--- config.mk ---
export PLATFORM = ihp-sg13g2
export DESIGN_NAME = pattern_pulse_generator
export DESIGN_NICKNAME = d
export VERILOG_FILES = /design/src/rtl/pattern_pulse_generator.sv
export SDC_FILE = /design/constraint.sdc
export NUM_CORES = 1
export LEC_CHECK = 0
export BUFFER_PORTS_ARGS = -buffer_cell sg13g2_buf_2
export CORE_MARGIN = 17
export CORE_UTILIZATION = 50
export CTS_BUF_LIST = sg13g2_buf_4
export CTS_CLUSTER_DIAMETER = 100
export CTS_CLUSTER_SIZE = 4
export DETAILED_ROUTE_END_ITERATION = 8
export GPL_ROUTABILITY_DRIVEN = 0
export PLACE_DENSITY = 0.74
export SLEW_MARGIN = 0
export SYNTH_ARGS = -nofsm -noshare
export SYNTH_HDL_FRONTEND = slang
export SYNTH_SLANG_ARGS = --single-unit
--- constraint.sdc ---
create_clock -name CLK -period 1.1 [get_ports CLK]
set_input_delay 0.22 -clock CLK [delete_from_list [all_inputs] [get_ports CLK]]
set_output_delay 0.22 -clock CLK [all_outputs]
set_load 0.01 [all_outputs]
--- src/rtl/pattern_pulse_generator.sv ---
// Serial pattern pulse generator: plays a WIDTH-bit shadow pattern one bit per clock.
// Optional PULSE_POLARITY_EN adds an invert input controlling output polarity.
`timescale 1ns/1ps
module pattern_pulse_generator #(
  parameter int unsigned WIDTH = 16,
  parameter int unsigned CNT_W = 8
) (
  input  logic             CLK,
  input  logic             RST,
  input  logic [WIDTH-1:0] Q_in,
  input  logic             load,
  input  logic             start,
  input  logic             stop,
  input  logic             mode,
  input  logic             dir,
  input  logic [CNT_W-1:0] repeat_cnt,
`ifdef PULSE_POLARITY_EN
  input  logic             invert,
`endif
  output logic             Q_out,
  output logic             busy,
  output logic             done
);

  localparam int unsigned BitW = (WIDTH > 2) ? $clog2(WIDTH) : 1;
  localparam logic [BitW-1:0] LastBit = BitW'(WIDTH - 1);

  typedef enum logic {StIdle, StRun} state_e;

  state_e           state_q, state_d;
  logic [WIDTH-1:0] shadow_q, shadow_d;
  logic [WIDTH-1:0] work_q, work_d;
  logic [BitW-1:0]  bit_cnt_q, bit_cnt_d;
  logic [CNT_W-1:0] per_cnt_q, per_cnt_d;
  logic [CNT_W-1:0] rep_q, rep_d;
  logic             mode_q, mode_d;
  logic             dir_q, dir_d;
  logic             done_q, done_d;
  logic             sel_bit;
`ifdef PULSE_POLARITY_EN
  logic             inv_q, inv_d;
`endif

  always_comb begin
    state_d   = state_q;
    shadow_d  = shadow_q;
    work_d    = work_q;
    bit_cnt_d = bit_cnt_q;
    per_cnt_d = per_cnt_q;
    rep_d     = rep_q;
    mode_d    = mode_q;
    dir_d     = dir_q;
    done_d    = 1'b0;
`ifdef PULSE_POLARITY_EN
    inv_d     = inv_q;
`endif
    if (load) begin
      shadow_d = Q_in;
      work_d   = Q_in;
      state_d  = StIdle;
    end else if (stop) begin
      state_d = StIdle;
    end else if (start && (state_q == StIdle)) begin
      work_d    = shadow_q;
      bit_cnt_d = '0;
      per_cnt_d = '0;
      mode_d    = mode;
      dir_d     = dir;
      // A zero repeat count behaves as a single period.
      rep_d     = (repeat_cnt == '0) ? CNT_W'(1) : repeat_cnt;
`ifdef PULSE_POLARITY_EN
      inv_d     = invert;
`endif
      state_d   = StRun;
    end else if (state_q == StRun) begin
      if (dir_q) begin
        work_d = {work_q[0], work_q[WIDTH-1:1]};
      end else begin
        work_d = {work_q[WIDTH-2:0], work_q[WIDTH-1]};
      end
      bit_cnt_d = bit_cnt_q + BitW'(1);
      if (bit_cnt_q == LastBit) begin
        bit_cnt_d = '0;
        per_cnt_d = per_cnt_q + CNT_W'(1);
        if (mode_q && (per_cnt_d == rep_q)) begin
          state_d = StIdle;
          done_d  = 1'b1;
        end
      end
    end
  end

  always_ff @(posedge CLK) begin
    if (RST) begin
      state_q   <= StIdle;
      shadow_q  <= '0;
      work_q    <= '0;
      bit_cnt_q <= '0;
      per_cnt_q <= '0;
      rep_q     <= '0;
      mode_q    <= 1'b0;
      dir_q     <= 1'b0;
      done_q    <= 1'b0;
`ifdef PULSE_POLARITY_EN
      inv_q     <= 1'b0;
`endif
    end else begin
      state_q   <= state_d;
      shadow_q  <= shadow_d;
      work_q    <= work_d;
      bit_cnt_q <= bit_cnt_d;
      per_cnt_q <= per_cnt_d;
      rep_q     <= rep_d;
      mode_q    <= mode_d;
      dir_q     <= dir_d;
      done_q    <= done_d;
`ifdef PULSE_POLARITY_EN
      inv_q     <= inv_d;
`endif
    end
  end

  always_comb begin
    sel_bit = dir_q ? work_q[0] : work_q[WIDTH-1];
`ifdef PULSE_POLARITY_EN
    Q_out = (state_q == StRun) ? (sel_bit ^ inv_q) : invert;
`else
    Q_out = (state_q == StRun) ? sel_bit : 1'b0;
`endif
    busy = (state_q == StRun);
    done = done_q;
  end

endmodule

==> impl_results.md, run 1 <==
- Status: complete, no violations
- Max-fanout violation count: 0
- First DRT Iteration DRCs: 237
- Max-Cap Viols: 0
- Antenna-violating nets left: 0
- Fin Setup TNS: 0 ps
- Clk network pwr share: 18.3%
- I/O Buffers: 33
- Cell Int Power: approximately 3.3 mW
- Flop-to-flop setup slack: ~30 ps
- Critical Path Start Type: register
- Peak VDD IR: 0.00809 V
- First-pass GRT wire length: between 15,000 and 20,000 um
- Drt total wl: 10,600 um
- DR vias: 2,974
- Die extent in x: 141 um
- Sequential Power Share: 72.4%
- Initial antenna violation count: 0
- Num rows: 27
- Crit path DAT: around 1200 ps
- CTS tree: done
- Crit path cell chain: buf_1 > nor2b_1 > a221oi_1 > a21o_1 > nor4_2 > and3_1
- Area of the multi-input gates: 2760 um^2
- Share of cells above drive strength 1: 14.9%
- Placed Area: 6740 um^2
- Power Dens Cells: between 500 and 600 nW/um^2
- Avg Cell Area, Syn: 14.4 um^2
- Register area: around 2800 um^2
- Hold WC Path Type: in -> reg
- Yosys cell types: 30
- Gr usage total: 7.39%
- Switch share: 16.9%
- CP Class: reg -> reg
- Worst Path Required: 1220 ps
- Largest net degree at the start of global routing: 9
- Initial DRT Pass Iterations: 4
- Worst-path clk slew: 50 ps
- YS warnings: 1
- FF+latch count, synth: 56
- Fillcell total: 587
- Cts bufs inserted: 9
- Worst Reg-to-Reg Cells: 6
- Drt via density: 5.54
- Netlist Area Pre-Place: 5730 um^2
- HP Start: mode
- Total clock sinks: 56
- Sw power: 673 uW
- Slew headroom: slightly above 90%
- Initial core utilization: between 50 and 60%
- Post-route minimum period: 1070 ps
- Period utilisation layout: 97.3%
- Hold Path End: mode_q
- Die height: 141 um
- Slew @ Worst Pin: between 200 and 250 ps
- Slowest cell on the critical path: dfrbpq_2
- Root Driver: buf_4
- CP endpoint kind: register
- Max H-tree Level: 3
- Max-slew violations: 0
- Leakage: 271 nW
- Well Taps: 0
- Final Setup Violations: 0
- Die area: 19,900 um^2
- Worst path max stage delay: 220 ps
- Fin. Hold Viols: 0
- Longest Clk Path Bufs: 2
- Routed WL per cell: between 15 and 20 um
- Reg-to-Reg Start: per_cnt_q[0]
- Post-cts hold buffer count: 0
- Placed Instances: 517
- Io pins: 34
- Comb power frac: 9.4%
- Core Area: 10,900 um^2
- Hold Crit Depth: 3
- Design area: 7010 um^2
- Sequential share of the synthesized area: 47.8%
- # DRC: 0
- Worst flop-to-flop path endpoint: done
- Fmax: between 900 and 1000 MHz
- Gate count of the mapped netlist: 397
- Vias in the first global route: 2,962
- Clock skew: roughly 3.0 ps
- Worst skew pair latency: 230 ps
- Synthesis-to-layout area growth: 22.2%
- Hpwl dp: 8200 um
- Remaining global-route overflow: 0
- Final Non-Filler Cells: between 500 and 600
- Max FO, Critical Path: 5
- Final #Nets: 570
- Ant diodes: 0
-- worst max-delay path: cells and delay by family (launching register included) --
family          cells  cell delay, ps
buf+inv             1             100
flops               1             220
compound gates      2             240
simple gates        3             400
-- power by group through the flow --
| stage | Combinational [mW] | Clock (mW) | Sequential (mW) |
|---|---|---|---|
| 2_1_floorplan | 0.237 | 0 | 2.91 |
| 3_3_place_gp | 0.358 | 0 | 2.92 |
| 3_5_place_dp | 0.366 | 0 | 2.92 |
| 4_1_cts | 0.368 | 0.760 | 2.88 |
| 5_1_grt | 0.426 | 0.831 | 2.89 |
| 6_report | 0.374 | 0.728 | 2.89 |
-- metrics by stage --
step / power, mW / util [%] / hold WS (ps) / worst slack, ps
final: 3.99 / 64.4 / 169 / 29.6
after global routing: 4.15 / 64.4 / 142 / -22.4
after floorplan: 3.15 / - / 278 / 9.15
after detailed placement: 3.29 / 62.0 / 299 / -20.3
after CTS: 4.01 / 63.3 / 154 / 8.07
after global placement: 3.28 / 62.0 / 289 / 0.217
-- layer usage --
layer	up-vias	GRT usage [%]	wire [um]
Metal5	-	0	0
Metal2	1267	19.9	5730
Metal3	95	10.7	4220
Metal4	0	0.0700	680
Metal1	1612	-	-
-- synth_stat cells --
cell,instances,area (um^2)
xnor2_1,5,72.6
nand3_1,2,18.1
xor2_1,3,43.5
buf_1,20,145
a221oi_1,4,58.1
inv_1,11,59.9
nor4_2,1,21.8
and3_1,3,38.1
or3_1,2,25.4
and2_1,17,154
or2_1,3,27.2
a21o_1,2,25.4
nor2b_1,24,218
nand4_1,6,65.3
nor3_1,1,9.07
a21oi_1,68,617
nor2_1,12,87.1
nor2_2,2,21.8
nand2b_1,6,54.4
mux2_1,1,18.1
o21ai_1,48,435
buf_2,4,36.3
nor3_2,1,16.3
tiehi,1,7.26
and4_1,1,14.5
nor4_1,2,21.8
a22oi_1,3,32.5
dfrbpq_1,56,2740
nand2_1,87,631
a21oi_2,1,14.5
-- registers in the layout (all words and copies together) (netlist names) --
| register | cells |
|---|---|
| work_q | 16 |
| shadow_q | 16 |
| per_cnt_q | 8 |
| busy | 1 |
| mode_q | 1 |
| done | 1 |
| rep_q | 8 |
| dir_q | 1 |
| bit_cnt_q | 4 |
-- what timing repair did --
item | in CTS | in global routing
setup endpoints to repair | 2 | 29
pin swaps | 0 | 9
resized for setup | 3 | 15
setup buffers | 0 | 11
-- cells by family after synthesis --
family,count (synthesis),synth area share [%]
muxes,1,0.316
and+or+nand+nor,170,24.8
buffers and inverters,35,4.21
xor gates and xnor gates,8,2.03
other,1,0.127
DFF,56,47.8
AOI/OAI and AO/OA,126,20.6
-- cell usage in the layout, fill, tap and decap left out, types with 4 or more instances in the layout --
| cell type | Yosys | final |
|---|---|---|
| tiehi | 1 | 56 |
| nor2_1 | 12 | 10 |
| nor2b_1 | 24 | 22 |
| buf_4 | 0 | 14 |
| dfrbpq_2 | 0 | 7 |
| buf_2 | 4 | 46 |
| xnor2_1 | 5 | 5 |
| buf_1 | 20 | 46 |
| o21ai_1 | 48 | 48 |
| nor2_2 | 2 | 4 |
| and2_1 | 17 | 17 |
| nand4_1 | 6 | 6 |
| nand2b_1 | 6 | 6 |
| inv_1 | 11 | 11 |
| dfrbpq_1 | 56 | 49 |
| nand2_1 | 87 | 87 |
| a221oi_1 | 4 | 4 |
| a21oi_1 | 68 | 68 |
-- worst max path at each step --
stage | slack, ps | from | to | cells after the start
final | 30 | per_cnt_q[0] | done | 6
after global routing | -20 | per_cnt_q[0] | done | 6
after CTS | 8 | per_cnt_q[1] | done | 6
after detailed placement | -20 | load | work_q[15] | 6
after global placement | 0.2 | load | work_q[15] | 6
after floorplan | 9 | per_cnt_q[2] | done | 5
-- area by class of cell --
cell class / instances / area share [%]
Tie cell: 56 / 5.80
Timing Repair Buffer: 100 / 12.8
Sequential cell: 56 / 39.3
Inverter: 11 / 0.855
Clock buffer: 9 / 1.86
Multi-Input combinational cell: 305 / 39.4
No activity file was read; power rests on OpenSTA's default activity.
==> run 2, diff against run 1 <==
==> constraint.sdc (replaced) <==
create_clock -name CLK -period 1.1 [get_ports CLK]
set_input_delay 0.055 -clock CLK [delete_from_list [all_inputs] [get_ports CLK]]
set_output_delay 0.055 -clock CLK [all_outputs]
set_load 0.01 [all_outputs]
==> impl_results.md, run 2 (synthesized netlist as in run 1, its figures left out) <==
- Die height: 141 um (unchanged)
- DR vias: 3,049 (+2.5%)
- Share of cells above drive strength 1: 13.5% (-1.4 points)
- Worst setup startpoint: rep_q[1]
- Initial core utilization: 52.7% (unchanged)
- Core Area: 10,900 um^2 (unchanged)
- Hold Path End: shadow_q[7]
- I/O Buffers: 33 (unchanged)
- Well Taps: 0 (unchanged)
- Comb power frac: 10.1% (+0.7 points)
- Pwr Total: 4.04 mW (+1.2%)
- Fmax: 920 MHz (-1.5%)
- Status: complete, no violations
- Longest Clk Path Bufs: 2 (unchanged)
- Io pins: 34 (unchanged)
- Synthesis-to-layout area growth: 25.0%
- Placed Instances: 509 (-1.5%)
- Crit path DAT: 1210 ps (+20 ps)
- Initial DRT Pass Iterations: 4 (unchanged)
- Sw power: 695 uW (+3.2%)
- CP Class: reg -> reg
- Vias in the first global route: 2,995 (+1.1%)
- Fin Setup TNS: 0 ps (unchanged)
- Cell Int Power: 3.34 mW (+0.78%)
- # DRC: 0 (unchanged)
- Worst Reg-to-Reg Cells: 5 (-1)
- Slew @ Worst Pin: 211 ps (+11.2 ps)
- Final Non-Filler Cells: 541 (+0.74%)
- Worst path max stage delay: 210 ps (about the same)
- Flop-to-flop setup slack: 10 ps (-20 ps)
- Max-fanout violation count: 0 (unchanged)
- Fin. Hold Viols: 0 (unchanged)
- Cts bufs inserted: 9 (unchanged)
- Die area: 19,900 um^2 (unchanged)
- Post-route setup slack: 13.3 ps (-16.4 ps)
- Ant diodes: 0 (unchanged)
- Crit path cell chain: or2_1 > o21ai_1 > nand4_1 > nor4_2 > and3_1
- Peak VDD IR: 0.00766 V (-5.3%)
- Final #Nets: 574 (+0.70%)
- Clk network pwr share: 18.4% (about the same)
- Fillcell total: 554 (-5.6%)
- Regs by FF count: shadow_q (16), work_q (16)
- Fin Hold WS: 15.0 ps (-154 ps)
- HP Start: Q_in[7]
- Drt via density: 5.64 (+1.8%)
- CTS tree: done
- Max-slew violations: 0 (unchanged)
- Routed WL per cell: 20.6 um (+3.9%)
- Power Dens Cells: 563 nW/um^2 (-1.1%)
- Most common cell after layout, fill and taps aside: nand2_1
- Hpwl dp: 8290 um (+1.2%)
- CP endpoint kind: register
- Critical Path Start Type: register
- Clock skew: 2.40 ps (-0.572 ps)
- Largest net degree at the start of global routing: 9 (unchanged)
- Post-route minimum period: 1090 ps (+16.4 ps)
- Slowest cell on the critical path: nor4_2
- Worst-path clk slew: 50 ps (about the same)
- Final Setup Violations: 0 (unchanged)
- Period utilisation layout: 98.8% (+1.5 points)
- Gr usage total: 7.85% (+0.46 points)
- Num rows: 27 (unchanged)
- Reg-to-Reg Start: rep_q[1]
- Design area: 7170 um^2 (+2.3%)
- Antenna-violating nets left: 0 (unchanged)
- Max FO, Critical Path: 3 (-2)
- Leakage: 267 nW (-1.5%)
- Hold Crit Depth: 3 (unchanged)
- Placed Area: 6670 um^2 (-1.1%)
- Hold WC Path Type: in -> reg
- Total clock sinks: 56 (unchanged)
- Delay-heaviest family, CP: simple AND/OR/NAND/NOR gates
- Slew headroom: 91.6% (-0.45 points)
- Most frequent cells in the layout: nand2_1 (86), a21oi_1 (68), tiehi (56)
- Worst skew pair latency: 240 ps (about the same)
- Pre-CTS setup slack: -25.3 ps (-4.96 ps)
- Initial antenna violation count: 0 (unchanged)
- Max H-tree Level: 3 (unchanged)
- RSZ-0062 raised after global routing: true
- Switch share: 17.2% (+0.34 points)
- Drt total wl: 11,100 um (+4.6%)
- Max-Cap Viols: 0 (unchanged)
- Root Driver: buf_4
- Worst Path Required: 1220 ps (about the same)
- Fin util: 65.9% (+1.5 points)
- Sequential Power Share: 71.6% (-0.8 points)
- WP buf/inv: 0 (-1)
- First DRT Iteration DRCs: 218 (-8.0%)
- Worst flop-to-flop path endpoint: done
- Die extent in x: 141 um (unchanged)
- First-pass GRT wire length: 18,100 um (+5.8%)
- Remaining global-route overflow: 0 (unchanged)
[run 2: cell types whose count changed in the layout (fill, tap and decap cells not counted), sizes merged]
| cell | previous run | this run |
|---|---|---|
| dlygate4sd3 | 0 | 18 |
| buf | 109 | 95 |
[run 2: per-layer routing]
| layer | track usage, % | wire, um | vias up |
|---|---|---|---|
| Metal2 | 21.8 | 6410 | 1351 |
| Metal3 | 10.6 | 4230 | 79 |
| Metal1 | - | - | 1619 |
| Metal4 | 0.467 | 480 | 0 |
| Metal5 | 0 | 0 | - |
[run 2: what timing repair did]
item                                    4_1_cts  5_1_grt
hold buffers                                 16        2
hold endpoints to repair                     16        2
endpoints found under the setup margin        1       23
gates cloned                                  0        0
pin swaps                                     3        6
gates resized for setup                       3       15
setup buffers                                 0        5
[run 2: layout make-up]
| type | instances | area [um^2] | area share (%) |
|---|---|---|---|
| Inverter | 11 | 59.9 | 0.835 |
| Sequential cell | 56 | 2760 | 38.5 |
| Clock buffer | 9 | 131 | 1.82 |
| Timing Repair Buffer | 104 | 1060 | 14.7 |
| Tie cell | 56 | 406 | 5.67 |
| Multi-Input combinational cell | 305 | 2760 | 38.5 |
[run 2: worst max path at each step]
stage	endpoint	slack, ps	cells after the start
after floorplan	done	9	5
after global placement	done	30	5
after detailed placement	done	-30	5
after CTS	work_q[11]	4	6
after global routing	done	-30	5
final	done	10	5
[run 2: power groups by stage]
stage          Sequential (mW)  Clock (mW)  Combinational, mW
6_report                  2.89       0.741              0.407
5_1_grt                   2.89       0.844              0.456
4_1_cts                   2.88       0.773              0.393
3_5_place_dp              2.93           0              0.357
3_3_place_gp              2.92           0              0.348
2_1_floorplan             2.91           0              0.237
[run 2: worst min-delay path: stages]
cell,delay [ps]
buf_2,60
nand2_1,50
a21oi_1,60
==> run 3, diff against run 2 <==
Settings changed: MAX_ROUTING_LAYER set to Metal4.
==> impl_results.md, run 3 (synthesized netlist as in run 1, its figures left out) <==
- CTS tree: done
- Worst skew pair latency: 240 ps (about the same)
- Synthesis-to-layout area growth: 25.3%
- Crit path DAT: 1210 ps (about the same)
- Drt via density: 5.61 (-0.40%)
- Longest Clk Path Bufs: 2 (unchanged)
- First DRT Iteration DRCs: 257 (+18%)
- Antenna-violating nets left: 0 (unchanged)
- Remaining global-route overflow: 0 (unchanged)
- Placed Instances: 509 (unchanged)
- Well Taps: 0 (unchanged)
- Regs by FF count: shadow_q (16), work_q (16)
- Hpwl dp: 8290 um (unchanged)
- Initial core utilization: 52.7% (unchanged)
- Num rows: 27 (unchanged)
- Status: complete, no violations
- Max-fanout violation count: 0 (unchanged)
- Pwr Total: 4.03 mW (about the same)
- Cts bufs inserted: 9 (unchanged)
- Die area: 19,900 um^2 (unchanged)
- Fmax: 922 MHz (+0.23%)
- I/O Buffers: 33 (unchanged)
- Max FO, Critical Path: 6 (+3)
- Max-slew violations: 0 (unchanged)
- Worst-path clk slew: 50 ps (about the same)
- Metal2 wire length: 6360 um (-0.70%)
- Max-Cap Viols: 0 (unchanged)
- Io pins: 34 (unchanged)
- Routed WL per cell: 20.6 um (+0.38%)
- Die extent in x: 141 um (unchanged)
- Final Non-Filler Cells: 543 (+0.37%)
- Critical Path Start Type: register
- CP Class: reg -> reg
- First-pass GRT wire length: 18,200 um (+0.36%)
- Detail Route Metal3 WL: 4260 um (+0.64%)
- Hold WC Path Type: in -> reg
- Ant diodes: 0 (unchanged)
- Most common cell after layout, fill and taps aside: nand2_1
- Placed Area: 6670 um^2 (unchanged)
- Routed wl Metal4: 581 um (+21%)
- DR vias: 3,048 (-0.033%)
- Initial antenna violation count: 0 (unchanged)
- Fin util: 66.0% (+0.13 points)
- Peak VDD IR: 0.00764 V (-0.29%)
- Vias in the first global route: 3,017 (+0.73%)
- Core Area: 10,900 um^2 (unchanged)
- Drt total wl: 11,200 um (+0.75%)
- Most frequent cells in the layout: nand2_1 (86), a21oi_1 (68), tiehi (56)
- Design area: 7180 um^2 (+0.20%)
- Root Driver: buf_4
- Final Setup Violations: 0 (unchanged)
- Largest net degree at the start of global routing: 9 (unchanged)
- Fillcell total: 553 (-0.18%)
- Total clock sinks: 56 (unchanged)
- CP endpoint kind: register
- Fin. Hold Viols: 0 (unchanged)
- Worst path max stage delay: 230 ps (+20 ps)
- Post-route minimum period: 1080 ps (-2.55 ps)
- Slowest cell on the critical path: dfrbpq_2
- Slew headroom: 91.4% (-0.21 points)
- Period utilisation layout: 98.6% (-0.23 points)
- Clock skew: 4.00 ps (+1.60 ps)
- Slew @ Worst Pin: 217 ps (+5.22 ps)
- # DRC: 0 (unchanged)
- Max H-tree Level: 3 (unchanged)
- Final #Nets: 576 (+0.35%)
- Die height: 141 um (unchanged)
- Power Dens Cells: 562 nW/um^2 (-0.27%)
- Worst Path Required: 1220 ps (about the same)
- Share of cells above drive strength 1: 13.4% (-0.050 points)
- Gr usage total: 10.9% (+3.1 points)
- RSZ-0062 raised after global routing: true
- Leakage: 265 nW (-0.51%)
- Crit path cell chain: buf_2 > xnor2_1 > a221oi_1 > a21o_1 > nor4_2 > and3_1
- Initial DRT Pass Iterations: 4 (unchanged)
[run 3: cell types whose count changed in the layout (fill, tap and decap cells not counted)]
| cell | change |
|---|---|
| dfrbpq_2 | -2 |
| buf_2 | +1 |
| buf_1 | +1 |
| inv_1 | -1 |
| dfrbpq_1 | +2 |
| inv_2 | +1 |
[run 3: final cells by class]
| class | instances | area [um^2] | area share, % |
|---|---|---|---|
| Sequential cell | 56 | 2750 | 38.3 |
| Multi-Input combinational cell | 305 | 2760 | 38.4 |
| Inverter | 11 | 61.7 | 0.859 |
| Tie cell | 56 | 406 | 5.66 |
| Clock buffer | 9 | 131 | 1.82 |
| Timing Repair Buffer | 106 | 1070 | 14.9 |
[run 3: final timing paths]
path	startpoint	end	slack [ps]	depth (start not counted)
max	per_cnt_q[1]	done	20	6
min	Q_in[8]	shadow_q[8]	10	3
min reg2reg	mode_q	mode_q	310	2
max reg2reg	per_cnt_q[1]	done	20	6
[run 3: where the power goes]
group          switching [mW]  internal (mW)
registers              0.0399           2.85
clock network           0.435          0.302
logic                   0.218          0.190
total                   0.692           3.34
[run 3: through the flow]
step | setup WS (ps) | hold WS [ps] | TNS [ps]
after detailed placement | -25.3 | 234 | -25.3
after floorplan | 9.15 | 161 | 0
final | 15.8 | 13.4 | 0
after global routing | -28.0 | 2.68 | -29.6
after CTS | 4.31 | 0.334 | 0
after global placement | 33.3 | 231 | 0
[run 3: routing by layer]
layer | track usage [%] | part of all wire, % | up-vias
Metal3 | 10.8 | 38 | 91
Metal5 | - | 0 | -
Metal1 | - | - | 1620
Metal4 | 0.467 | 5.2 | 0
Metal2 | 21.5 | 57 | 1337
[run 3: repair_timing]
| action | CTS | global route |
|---|---|---|
| setup buffers | 0 | 7 |
| pin swaps | 3 | 8 |
| resized for setup | 3 | 15 |
| hold buffers | 16 | 2 |
| endpoints found under the setup margin | 1 | 21 |
| gates cloned | 0 | 0 |
| hold endpoints to repair | 16 | 2 |
[run 3: worst max-delay path: cells and delay by family (launching register included)]
family                    cells  cell delay, ps
buffers and inverters         1             100
DFF                           1             230
and+or+nand+nor               2             320
xor gates and xnor gates      1             100
AOI/OAI and AO/OA             2             230
